===== config.mk =====
export PLATFORM = ihp-sg13g2
export DESIGN_NAME = pipe_stage_skid_flat
export DESIGN_NICKNAME = d
export VERILOG_FILES = /design/src/rtl/pipe_stage_skid_if.sv /design/src/rtl/pipe_stage_skid.sv /design/src/flat_wrapper.sv
export SDC_FILE = /design/constraint.sdc
export NUM_CORES = 1
export LEC_CHECK = 0
export ABC_CLOCK_PERIOD_IN_PS = 1400
export BUFFER_PORTS_ARGS = -buffer_cell sg13g2_buf_2
export CELL_PAD_IN_SITES_DETAIL_PLACEMENT = 0
export CELL_PAD_IN_SITES_GLOBAL_PLACEMENT = 1
export CORE_AREA = 20 20 168 171
export CTS_CLUSTER_DIAMETER = 60
export DETAILED_ROUTE_END_ITERATION = 6
export DIE_AREA = 0 0 188 191
export PLACE_DENSITY_LB_ADDON = 0.25
export RECOVER_POWER = 25
export REMOVE_ABC_BUFFERS = 1
export SETUP_SLACK_MARGIN = 0.15
export SYNTH_ARGS = -nofsm -noshare
export SYNTH_HDL_FRONTEND = slang
export SYNTH_SLANG_ARGS = --single-unit

===== constraint.sdc =====
create_clock -name clk -period 1.4 [get_ports clk]
set_input_delay 0.14 -clock clk [delete_from_list [all_inputs] [get_ports clk]]
set_output_delay 0.14 -clock clk [all_outputs]
set_load 0.02 [all_outputs]

===== src/rtl/pipe_stage_skid_if.sv =====
// rtl/pipe_stage_skid_if.sv - handshake bundle between two pipeline stages through a skid stage
interface pipe_stage_skid_if #(
    parameter int DATA_W = 40
) ();

    logic              in_valid;
    logic              in_ready;
    logic [DATA_W-1:0] in_data;
    logic              flush;
    logic              out_valid;
    logic              out_ready;
    logic [DATA_W-1:0] out_data;
    logic [1:0]        occupancy;

    modport master (
        output in_valid,
        output in_data,
        output flush,
        output out_ready,
        input  in_ready,
        input  out_valid,
        input  out_data,
        input  occupancy
    );

    modport slave (
        input  in_valid,
        input  in_data,
        input  flush,
        input  out_ready,
        output in_ready,
        output out_valid,
        output out_data,
        output occupancy
    );

endinterface


===== src/rtl/pipe_stage_skid.sv =====
// rtl/pipe_stage_skid.sv - pipeline stage register with valid/ready handshake and 2-entry skid
module pipe_stage_skid #(
    parameter int                DATA_W  = 40,
    parameter logic [DATA_W-1:0] RST_VAL = '0,
    parameter bit                SKID    = 1'b1
) (
    input logic              clk,
    input logic              rst,
    pipe_stage_skid_if.slave bus
);

    typedef enum logic [1:0] {
        ST_EMPTY = 2'd0,
        ST_ONE   = 2'd1,
        ST_TWO   = 2'd2
    } state_e;

    state_e            state_q, state_d;
    logic [DATA_W-1:0] main_q, main_d;
    logic [DATA_W-1:0] skid_q, skid_d;
    logic              out_valid_q, out_valid_d;
    logic              in_ready_q, in_ready_d;

    logic              in_ready;
    logic              push;
    logic              pop;

    // With the skid entry present, in_ready comes straight from a flop so
    // out_ready never reaches upstream combinationally.
    assign in_ready = SKID ? in_ready_q : (!out_valid_q || bus.out_ready);
    assign push     = bus.in_valid && in_ready;
    assign pop      = out_valid_q && bus.out_ready;

    always_comb begin
        state_d = state_q;
        main_d  = main_q;
        skid_d  = skid_q;
        if (bus.flush) begin
            // Accepted/consumed beats this cycle still count; held data is dropped.
            state_d = ST_EMPTY;
        end else begin
            case (state_q)
                ST_EMPTY: begin
                    if (push) begin
                        state_d = ST_ONE;
                        main_d  = bus.in_data;
                    end
                end
                ST_ONE: begin
                    if (push && pop) begin
                        main_d = bus.in_data;
                    end else if (push && SKID) begin
                        state_d = ST_TWO;
                        skid_d  = bus.in_data;
                    end else if (pop) begin
                        state_d = ST_EMPTY;
                    end
                end
                ST_TWO: begin
                    if (pop) begin
                        state_d = ST_ONE;
                        main_d  = skid_q;
                    end
                end
                default: begin
                    state_d = ST_EMPTY;
                end
            endcase
        end
        out_valid_d = (state_d != ST_EMPTY);
        in_ready_d  = (state_d != ST_TWO);
    end

    always_ff @(posedge clk) begin
        if (rst) begin
            state_q     <= ST_EMPTY;
            main_q      <= RST_VAL;
            skid_q      <= RST_VAL;
            out_valid_q <= 1'b0;
            in_ready_q  <= 1'b1;
        end else begin
            state_q     <= state_d;
            main_q      <= main_d;
            skid_q      <= skid_d;
            out_valid_q <= out_valid_d;
            in_ready_q  <= in_ready_d;
        end
    end

    assign bus.in_ready  = in_ready;
    assign bus.out_valid = out_valid_q;
    assign bus.out_data  = main_q;
    assign bus.occupancy = state_q;

endmodule


===== src/flat_wrapper.sv =====
// flat-port wrapper written by rule: the top's interface ports become plain ports
module pipe_stage_skid_flat 
#(
    parameter int                DATA_W  = 40,
    parameter logic [DATA_W-1:0] RST_VAL = '0,
    parameter bit                SKID    = 1'b1
)
  (clk, rst, bus_in_valid, bus_in_data, bus_flush, bus_out_ready, bus_in_ready, bus_out_valid, bus_out_data, bus_occupancy);
  pipe_stage_skid_if #(.DATA_W(DATA_W)) bus_i ();
  input logic clk;
  input logic rst;
  input wire logic [$bits(bus_i.in_valid)-1:0] bus_in_valid;
  input wire logic [$bits(bus_i.in_data)-1:0] bus_in_data;
  input wire logic [$bits(bus_i.flush)-1:0] bus_flush;
  input wire logic [$bits(bus_i.out_ready)-1:0] bus_out_ready;
  output wire logic [$bits(bus_i.in_ready)-1:0] bus_in_ready;
  output wire logic [$bits(bus_i.out_valid)-1:0] bus_out_valid;
  output wire logic [$bits(bus_i.out_data)-1:0] bus_out_data;
  output wire logic [$bits(bus_i.occupancy)-1:0] bus_occupancy;
  assign bus_i.in_valid = bus_in_valid;
  assign bus_i.in_data = bus_in_data;
  assign bus_i.flush = bus_flush;
  assign bus_i.out_ready = bus_out_ready;
  assign bus_in_ready = bus_i.in_ready;
  assign bus_out_valid = bus_i.out_valid;
  assign bus_out_data = bus_i.out_data;
  assign bus_occupancy = bus_i.occupancy;
  pipe_stage_skid #(.DATA_W(DATA_W), .RST_VAL(RST_VAL), .SKID(SKID)) u_core (.clk(clk), .rst(rst), .bus(bus_i));
endmodule

## Yosys cells after proc, flatten, opt, wreduce, memory -nomap -nowiden

Index checks and enable logic that the tools add are counted.

| word-level totals | value |
|---|---|
| register bits after elaboration | 84 |
| input port bits | 45 |
| output and inout port bits | 44 |
| logic and storage cells | 32 |

| cells by class | value |
|---|---|
| equality and inequality tests | 6 |
| mux-type cells | 11 |
| bitwise gates (word level) | 2 |
| reductions and logical operators | 8 |

Operators with widths:

| cell | count |
|---|---|
| 40-bit 2-to-1 mux | 3 |
| 40-bit case mux with 3 select lines | 1 |
| 2-bit 2-to-1 mux | 6 |
| 2-bit by 1-bit != test with 1-bit output (second input constant) | 3 |
| 2-bit case mux with 3 select lines | 1 |
| 5-bit AND reduction | 1 |
| 4-bit AND reduction | 1 |
| 1-bit logical AND | 3 |
| 3-bit nonzero test | 1 |
| 2-bit by 1-bit == test with 1-bit output (second input constant) | 1 |
| 2-bit == test (second input constant) | 1 |
| 2-bit logical NOT | 1 |
| 2-bit != test (second input constant) | 1 |
| 1-bit inverter | 2 |
| 2-bit nonzero test | 1 |

## Depth between registers and ports, before layout

Gate-level depths: netlist (run 1).

| logic depth | value |
|---|---|
| depth after elaboration | 7 |
| gate-level depth with buffers | 6 |

## Least setup slack after synthesis (run 1)

No wires, ideal clock.

| timing | value |
|---|---|
| path kind | reg2reg |
| start point | register u_core.state_q[1], in the netlist u_core.bus.occupancy[1] |
| end point | register u_core.main_q[0], in the netlist u_core.bus.out_data[0] |
| data arrival time | 1.007 ns |
| data required time | 1.261 ns |
| slack | 0.254 ns |
| stages on the path, launching flop included | 7 |
| buffers on the path | 2 |
| clock period less this slack | 1.146 ns |
| path through | dfrbpq_1 nand3b_1 a21o_1 a21o_1 buf_4 buf_8 a221oi_1 |

| on the way | value |
|---|---|
| longest elaborated chain between the ends | 3 |

Ends and longest elaborated chain:

| item | line | text |
|---|---|---|
| from (decl) | pipe_stage_skid.sv:18 | `state_e state_q, state_d;` |
| from (signal assigned) | pipe_stage_skid.sv:82 | `state_q <= state_d;` |
| 2-bit == test (tied with other cells) | pipe_stage_skid.sv:42 | `case (state_q)` |
| 2-bit by 1-bit != test with 1-bit output (no source line) or 3-bit nonzero test (tied branches) | - |  |
| 5-bit AND reduction (no source line) | - |  |
| to (signal assigned) | pipe_stage_skid.sv:83 | `main_q <= main_d;` |
| to (decl) | pipe_stage_skid.sv:19 | `logic [DATA_W-1:0] main_q, main_d;` |

Several ways; a longest one is shown, not always the timed one.
A chain may end at the register's enable or synchronous reset.

## Final worst setup path (run 1)

| timing | value |
|---|---|
| start point | register u_core.state_q[1], in the netlist u_core.bus.occupancy[1] |
| end point | register u_core.main_q[19], in the netlist u_core.bus.out_data[19] |

The elaborated chain is that of the path after synthesis.

==> impl_metrics.yaml, run 1 <==
setup_path:
  critical_path_class: "reg2reg"
  cp.depth: 7
  rr_startpoint: "u_core.bus.occupancy[1]$_SDFF_PP0_"
  slowest_stage: "dfrbpq_2"
  worst_ep_arrival_time_ns: 1.33
  cp_cell_sequence: "nand3b_1 -> buf_4 -> a21o_1 -> a21o_2 -> buf_4 -> buf_2 -> a221oi_1"
  end_kind: "flip-flop"
  r2r_end: "u_core.bus.out_data[19]$_SDFFE_PP0P_"
  max_stage_delay_ns: 0.19
  worst_ep_required_time_ns: 1.55
  crit_fanout: 7
  reg2reg_depth: 7
  cp-start-kind: "flip-flop"
  crit_path_frequent_cell: "buf_4"
  r2r_slack_ns: 0.22
  crit_buf_inv: 3
  crit_family: "compound AO/OA/AOI/OAI gates"
logic_synthesis:
  postSynthAreaPerCell_um2: 17.7
  syn_area_um2: 7560
  netlist_instances: 428
  synth_warnings: 1
  synth_seq_cells: 84
  ys_seq_area_frac: 0.545
  synthDistinctLibCells: 21
place:
  gp_congestion: 0.529
  dp_cells: 621
  port_buffers: 88
  dp.final_hpwl_um: 12800
  place_ws_ns: 0.0448
power_and_ir_drop:
  ir_drop_uv: 17700
  p_sw_frac: 0.170
  p_comb_frac: 0.070
  p_int_uw: 5290
  switchingPower_uw: 1090
  p_leak_uw: 0.785
  p_per_area_nw_per_um2: 644
  p_seq_frac: 0.535
  clockPowerShare: 0.396
layout:
  area_delta_synth_final_pct: 31.1
  n_antenna_cell: 0
  area.sequential_um2: 4120
  fin_util: 0.454
  fillCellCount: 1348
  multiInputGateArea_um2: 2800
  drive_gt1_frac: 0.163
  stdcell_count: 655
  nNetsFinal: 690
clock_network:
  cts_buffers: 17
  clock-sinks: 84
  worstSkewPairLatency_ns: 0.30
  clk_pin_slew_worst_paths_ns: 0.03
  holdBufCountCts: 0
  cts-root-buf: "buf_8"
  cts_buffer_depth: 2
  cts_tree: "done"
  htree_levels: 4
timing:
  worst_slack_ns: 0.217
  fmax_mhz: 845
  setup_violations: 0
  period_minus_slack_ns: 1.18
  slew_violations: 0
  drv_fanout: 1
  tightest_slew_ns: 0.172
  period_share: 0.845
  maxSlewHeadroom: 0.931
  finalHoldViolCount: 0
  skew_ns: 0.00545
  rsz0062_at_grt: "yes"
run_status:
  violations: "max-fanout violations"
  outcome: "complete, but fails checks"
global_route:
  grt_pass1_vias: 3618
  grt_pass1_wl_um: 24300
  antenna_found_initial: 0
  grt-ovfl-total: 0
  grtUsageTotal: 0.0609
  grt_max_degree: 17
drt:
  vias: 3400
  wl_metal3_um: 6790
  metal2_length_um: 8750
  drtIter0Drc: 106
  via_per_inst: 5.19
  first_pass_iters: 5
  wl_metal4_um: 235
  route.detailed.drc: 0
  wl_per_cell_um: 24.1
  antenna_left: 0
  routed_wl_um: 15800
floorplanning:
  rows: 39
  coreArea_um2: 21800
  io_pins: 89
  initial_core_util: 0.347
  die_height_um: 191
  die_area_um2: 35900
  tapCellCount: 0
  die-width_um: 188
worst_hold_path:
  hold_start: "bus_in_data[34]"
  min_delay_path_depth: 3
  hp-class: "in2reg"
  hold_end: "u_core.skid_q[34]$_SDFFE_PP0P_"
flow_run:
  cap_violations: 0
worst reg2reg max path, stage by stage (launching register included):
cell	delay, ns
dfrbpq_2	0.19
nand3b_1	0.11
buf_4	0.10
a21o_1	0.13
a21o_2	0.16
buf_4	0.10
buf_2	0.09
a221oi_1	0.15
cell usage in the layout, fill, tap and decap left out, types with 4 or more instances in the layout:
cell / Yosys / routed
nand2_1: 84 / 84
tiehi: 1 / 84
dfrbpq_1: 84 / 82
buf_2: 4 / 73
buf_1: 24 / 66
inv_1: 41 / 53
nor2_1: 42 / 42
a21oi_1: 42 / 42
a221oi_1: 41 / 41
mux2_1: 40 / 40
buf_16: 0 / 16
buf_4: 1 / 12
or2_1: 4 / 4
worst max path at each step:
stage | start | to | slack (ns)
detailed placement | u_core.bus.occupancy[1]$_SDFF_PP0_ | u_core.bus.out_data[18]$_SDFFE_PP0P_ | 0.04
floorplan | u_core.bus.occupancy[1]$_SDFF_PP0_ | u_core.bus.out_data[0]$_SDFFE_PP0P_ | -0.79
CTS | u_core.bus.occupancy[1]$_SDFF_PP0_ | u_core.bus.out_data[27]$_SDFFE_PP0P_ | 0.16
global placement | u_core.bus.occupancy[1]$_SDFF_PP0_ | u_core.bus.out_data[26]$_SDFFE_PP0P_ | 0.11
global route | u_core.bus.out_valid$_SDFF_PP0_ | u_core.bus.out_data[27]$_SDFFE_PP0P_ | 0.10
finish | u_core.bus.occupancy[1]$_SDFF_PP0_ | u_core.bus.out_data[19]$_SDFFE_PP0P_ | 0.22
flip-flops by register name (all words and copies together), names as in the netlist:
name	count
u_core.skid_q	40
u_core.bus.in_ready	1
u_core.bus.out_data	40
u_core.bus.out_valid	1
u_core.bus.occupancy	2
power groups by stage:
stage | logic [µW] | clock network, µW | registers [µW]
detailed placement | 450 | 0 | 3440
global placement | 444 | 0 | 3440
finish | 444 | 2520 | 3410
floorplan | 171 | 0 | 3480
CTS | 458 | 2580 | 3410
global route | 499 | 2680 | 3420
metal layers:
metal,global-route usage,share of wire,vias up
Metal5,0,0,-
Metal4,0,0.015,0
Metal3,0.0950,0.43,29
Metal2,0.156,0.55,1489
Metal1,-,-,1882
Yosys cell counts:
library cell	instances	area, µm²
nand3_1	3	27.2
or4_1	1	14.5
tiehi	1	7.26
nor4_2	1	21.8
and3_1	1	12.7
a21oi_1	42	381
a21o_1	3	38.1
buf_4	1	14.5
or2_1	4	36.3
nor2b_1	1	9.07
mux2_1	40	726
buf_8	8	189
inv_1	41	223
nor2_1	42	305
dfrbpq_1	84	4120
nand2_1	84	610
and2_1	1	9.07
buf_2	4	36.3
buf_1	24	174
a221oi_1	41	595
nand3b_1	1	12.7
cell families after synthesis:
logic type	after synthesis	share of synthesized area
AND/OR/NAND/NOR	139	0.140
AO/OA/AOI/OAI	86	0.134
flip-flops	84	0.545
buffers and inverters	78	0.0843
multiplexers	40	0.0960
other	1	0.000960
through the flow:
stage / TNS (ns) / area, µm² / hold WS [ns] / total power (µW)
after global routing: 0 / 9900 / 0.00135 / 6590
after global placement: 0 / 9020 / 0.285 / 3880
final: 0 / 9900 / 0.0231 / 6380
after CTS: 0 / 9880 / 0.00395 / 6450
after detailed placement: 0 / 9020 / 0.290 / 3890
after floorplan: -42.76 / 7750 / 0.193 / 3650
timing repair:
item | in CTS | in global routing
endpoints found under the setup margin | 59 | 60
pin swaps | 0 | 8
gates resized for setup | 6 | 20
hold endpoints to repair | 0 | 0
setup buffers | 2 | 3
area by class of cell:
class                      instances  share of cell area
multi-input combinational        265               0.283
inverter                          41              0.0225
timing repair buffer             152               0.135
sequential                        84               0.416
tie                               84              0.0615
clock buffer                      17              0.0757
clock inverter                    12             0.00659
Note: power is estimated with default switching activity, not from simulation.
==> run 2, diff against run 1 <==
Settings changed: ABC_CLOCK_PERIOD_IN_PS 1400 to 1210.
Clock period 1.4 ns to 1.21 ns, I/O delays scaled along.
==> run 2 against run 1 <==
Against the previous run: critical path type unchanged; total power up 18%; clock skew up 0.0011 ns; non-clock buffer count is 39 higher; first-iteration DRC count rose by 65%; maximum frequency grew 0.11%; worst setup slack got worse by 0.19 ns; the run still ends with max-fanout violations unresolved; combinational power increased by 48%; critical path depth up 2; via count rose by 5.3%; hold slack got worse by 0.018 ns; sequential power up 16%.
==> impl_metrics.yaml, run 2 (synthesized netlist as in run 1, its figures left out) <==
run_status:
  outcome: "complete, but fails checks"
  violations: "max-fanout violations"
floorplanning:
  rows: 39
  initial_core_util: 0.347
  die-width_um: 188
  die_height_um: 191
  die_area_um2: 35900
  io_pins: 89
  tapCellCount: 0
  coreArea_um2: 21800
clock_network:
  cts_buffer_depth: 2
  clock-sinks: 84
  cts-root-buf: "buf_8"
  cts_buffers: 17
  htree_levels: 4
  worstSkewPairLatency_ns: 0.30
  clk_pin_slew_worst_paths_ns: 0.03
  cts_tree: "done"
layout:
  stdcell_count: 694
  fin_util: 0.521
  n_antenna_cell: 0
  fillCellCount: 1260
  fin_area_um2: 11300
  final_common_cell: "tiehi"
  nNetsFinal: 729
  drive_gt1_frac: 0.295
  area_delta_synth_final_pct: 50.1
  mostFrequentLayoutCells: "tiehi, dfrbpq_1, buf_2"
global_route:
  grt_max_degree: 17
  grt-ovfl-total: 0
  grtUsagemetal4: 0.00114
  grtUsageTotal: 0.0618
  busiest_layer: "Metal2"
  globalRoutemetal3Util: 0.0960
  grt_pass1_wl_um: 25200
  antenna_found_initial: 0
  metal2_usage: 0.158
  grt_pass1_vias: 3746
place:
  dp.final_hpwl_um: 12600
  dpl-instance-area_um2: 9160
  dp_cells: 626
  gp_congestion: 0.530
  port_buffers: 88
setup_path:
  worst_ep_required_time_ns: 1.37
  cp-start-kind: "flip-flop"
  critical_path_class: "reg2reg"
  crit_fanout: 7
  worst_ep_arrival_time_ns: 1.35
  end_kind: "flip-flop"
timing:
  slew_violations: 0
  maxSlewHeadroom: 0.917
  period_minus_slack_ns: 1.18
  period_share: 0.977
  fmax_mhz: 846
  drv_fanout: 1
  setup_violations: 0
  rsz0062_at_grt: "yes"
  skew_ns: 0.00658
  finalHoldViolCount: 0
  tightest_slew_ns: 0.209
  holdWs_ns: 0.00542
drt:
  vias: 3581
  wl_metal3_um: 6930
  route.detailed.drc: 0
  wl_per_cell_um: 23.9
  antenna_left: 0
  routed_wl_um: 16600
  metal2_length_um: 9310
  drtIter0Drc: 175
  via_per_inst: 5.16
  wl_metal4_um: 338
  first_pass_iters: 4
flow_run:
  cap_violations: 0
power_and_ir_drop:
  finalPower_uw: 7550
  p_leak_uw: 0.731
  p_per_area_nw_per_um2: 665
  ir_drop_uv: 7670
worst_hold_path:
  hp-class: "in2reg"
-- run 2: cell types whose count changed in the layout (fill, tap and decap cells not counted), moves of 5 or more --
cell	previous run	this run
nand2_1	84	39
nand2_2	0	45
a21oi_1	42	11
a21oi_2	0	31
dlygate4sd3_1	0	23
buf_8	2	21
buf_16	16	25
buf_1	66	61
buf_4	12	7
-- run 2: repair_timing --
item / 4_1_cts / 5_1_grt
hold endpoints to repair: 22 / 1
resized for setup: 25 / 119
pin swaps: 32 / 44
setup endpoints to repair: 76 / 80
hold buffers: 22 / 1
setup buffers: 8 / 8
-- run 2: final timing paths --
check,cells after the start,to,startpoint,slack [ns]
min,3,u_core.skid_q[20]$_SDFFE_PP0P_,bus_in_data[20],0.005
min reg2reg,2,u_core.skid_q[36]$_SDFFE_PP0P_,u_core.skid_q[36]$_SDFFE_PP0P_,0.29
max,9,u_core.skid_q[19]$_SDFFE_PP0P_,u_core.bus.occupancy[1]$_SDFF_PP0_,0.03
max reg2reg,9,u_core.skid_q[19]$_SDFFE_PP0P_,u_core.bus.occupancy[1]$_SDFF_PP0_,0.03
-- run 2: worst max-delay path, stage by stage, from the launching register on --
cell      delay, ns
dfrbpq_2       0.18
nand3b_1       0.16
buf_2          0.13
nor4_2         0.12
buf_2          0.12
buf_8          0.09
buf_8          0.07
buf_8          0.06
nand2_2        0.04
a21oi_1        0.08
-- run 2: area by class of cell --
class                      instances  area, µm²  share of cell area
clock buffer                      17        749              0.0660
clock inverter                    12       65.3             0.00576
inverter                          41        223              0.0197
multi-input combinational        265       3140               0.276
sequential                        84       4120               0.363
tie                               84        610              0.0537
timing repair buffer             191       2440               0.215
-- run 2: report_power, final --
part	internal [µW]	switching, µW	total, µW
clock	2010	942	2950
combinational	320	339	658
sequential	3900	38.7	3940
total	6230	1320	7550
-- run 2: metal layers --
layer,vias up,share of wire
Metal4,0,0.020
Metal5,-,0
Metal1,1964,-
Metal3,32,0.42
Metal2,1585,0.56
-- run 2: through the flow --
step           TNS [ns]  setup slack [ns]
3_3_place_gp          0            0.0608
2_1_floorplan    -58.34            -0.981
4_1_cts               0            0.0756
3_5_place_dp          0            0.0188
6_report              0            0.0279
5_1_grt         -0.0711           -0.0192
==> run 3, diff against run 2 <==
Settings changed: CORE_AREA 20 20 168 171 to 20 20 153 156, DIE_AREA 0 0 188 191 to 0 0 173 176.
==> run 3 against run 2 <==
Against the previous run: the flow still finishes with violations (max-fanout violations); via count up 1.8%; maximum frequency shrank 1.6%; core utilization rose by 12 points; routed wire length fell by 4.0%; largest cell class unchanged; largest power group unchanged; highest routed layer unchanged.
==> impl_metrics.yaml, run 3 (synthesized netlist as in run 1, its figures left out) <==
run_status:
  outcome: "complete, but fails checks"
  violations: "max-fanout violations"
drt:
  route.detailed.drc: 0
  wl_per_cell_um: 22.5
  first_pass_iters: 4
  drtIter0Drc: 165
  via_per_inst: 5.15
  vias: 3644
  routed_wl_um: 15900
  antenna_left: 0
worst_hold_path:
  min_delay_path_depth: 3
  hold_start: "bus_in_valid"
  hold_end: "u_core.bus.out_valid$_SDFF_PP0_"
  hp-class: "in2reg"
global_route:
  antenna_found_initial: 0
  grt_pass1_vias: 3867
  grt_pass1_wl_um: 25300
  grt_max_degree: 17
  grt-ovfl-total: 0
  grtUsageTotal: 0.0723
floorplanning:
  initial_core_util: 0.431
  die_area_um2: 30400
  die_height_um: 176
  tapCellCount: 0
  rows: 35
  die-width_um: 173
  io_pins: 89
  coreArea_um2: 17500
setup_path:
  critical_path_class: "reg2reg"
  cp-start-kind: "flip-flop"
  reg2reg_depth: 7
  r2r_end: "u_core.bus.out_data[6]$_SDFFE_PP0P_"
  crit_fanout: 8
  worst_ep_arrival_time_ns: 1.38
  crit_path_start: "u_core.bus.occupancy[1]$_SDFF_PP0_"
  end_kind: "flip-flop"
  r2r_slack_ns: 0.009
  worst_ep_required_time_ns: 1.39
  rr_startpoint: "u_core.bus.occupancy[1]$_SDFF_PP0_"
timing:
  rsz0062_at_grt: "yes"
  finalHoldViolCount: 0
  period_minus_slack_ns: 1.20
  period_share: 0.992
  setup-tns-final_ns: 0
  fmax_mhz: 833
  tightest_slew_ns: 0.244
  setup_violations: 0
  skew_ns: 0.00447
  maxSlewHeadroom: 0.903
  worst_slack_ns: 0.00932
  slew_violations: 0
  drv_fanout: 1
layout:
  nNetsFinal: 742
  area_delta_synth_final_pct: 47.4
  final_common_cell: "buf_2"
  drive_gt1_frac: 0.306
  stdcell_count: 707
  mostFrequentLayoutCells: "buf_2, tiehi, dfrbpq_1"
  n_antenna_cell: 0
  fillCellCount: 907
  fin_area_um2: 11100
power_and_ir_drop:
  p_leak_uw: 0.477
  ir_drop_uv: 14000
  finalPower_uw: 6360
  p_per_area_nw_per_um2: 571
clock_network:
  cts_tree: "done"
  cts_buffers: 17
  worstSkewPairLatency_ns: 0.34
  htree_levels: 4
  clk_pin_slew_worst_paths_ns: 0.04
  cts_buffer_depth: 2
  clock-sinks: 84
  cts-root-buf: "buf_4"
flow_run:
  cap_violations: 0
place:
  dpl-instance-area_um2: 9100
  gp_congestion: 0.516
  port_buffers: 88
  dp_cells: 626
  dp.final_hpwl_um: 12100
  place_ws_ns: -0.0292
==> run 3: layout make-up <==
type                            count  area [µm²]  area share
Sequential cell                    84        4120       0.370
Timing Repair Buffer              204        2590       0.233
Clock inverter                     12        65.3     0.00586
Multi-Input combinational cell    265        3140       0.282
Clock buffer                       17         392      0.0352
Tie cell                           84         610      0.0547
Inverter                           41         223      0.0200
==> run 3: what timing repair did <==
item | in CTS | in global routing
hold buffers | 40 | 0
setup buffers | 10 | 2
endpoints found under the setup margin | 77 | 80
endpoints found under the hold margin | 40 | 0
resized for setup | 101 | 36
gates cloned | 0 | 0
pin swaps | 37 | 25
==> run 3: routing by layer <==
metal	up-vias	GRT usage	wire, µm
Metal5	-	0	0
Metal1	1989	-	-
Metal4	0	0	146
Metal3	38	0.0979	5950
Metal2	1617	0.205	9830
==> run 3: worst max-delay path: stages, from the launching register on <==
cell      delay (ns)
dfrbpq_2        0.19
nand3b_1        0.14
buf_2           0.11
or2_1           0.11
a21o_1          0.13
buf_4           0.10
buf_4           0.10
a221oi_1        0.16
==> run 3: power by group <==
| part | total, µW | switching (µW) | internal (µW) |
|---|---|---|---|
| sequential | 3940 | 43.4 | 3900 |
| clock | 1770 | 742 | 1030 |
| combinational | 652 | 335 | 317 |
==> run 3: worst max-delay path by stage <==
stage / cells past startpoint / end / slack [ns]
2_1_floorplan: 4 / u_core.bus.out_data[0]$_SDFFE_PP0P_ / -0.98
3_5_place_dp: 6 / u_core.bus.out_data[25]$_SDFFE_PP0P_ / -0.03
6_report: 7 / u_core.bus.out_data[6]$_SDFFE_PP0P_ / 0.009
4_1_cts: 7 / u_core.bus.out_data[25]$_SDFFE_PP0P_ / 0.05
5_1_grt: 7 / u_core.bus.out_data[6]$_SDFFE_PP0P_ / -0.06
3_3_place_gp: 7 / u_core.skid_q[0]$_SDFFE_PP0P_ / 0.05
==> run 3: through the flow <==
stage	util	hold WS, ns
after detailed placement	0.519	0.290
final	0.636	0.0199
after global placement	0.519	0.286
after floorplan	-	0.174
after global routing	0.636	0.00192
after CTS	0.621	0.0326
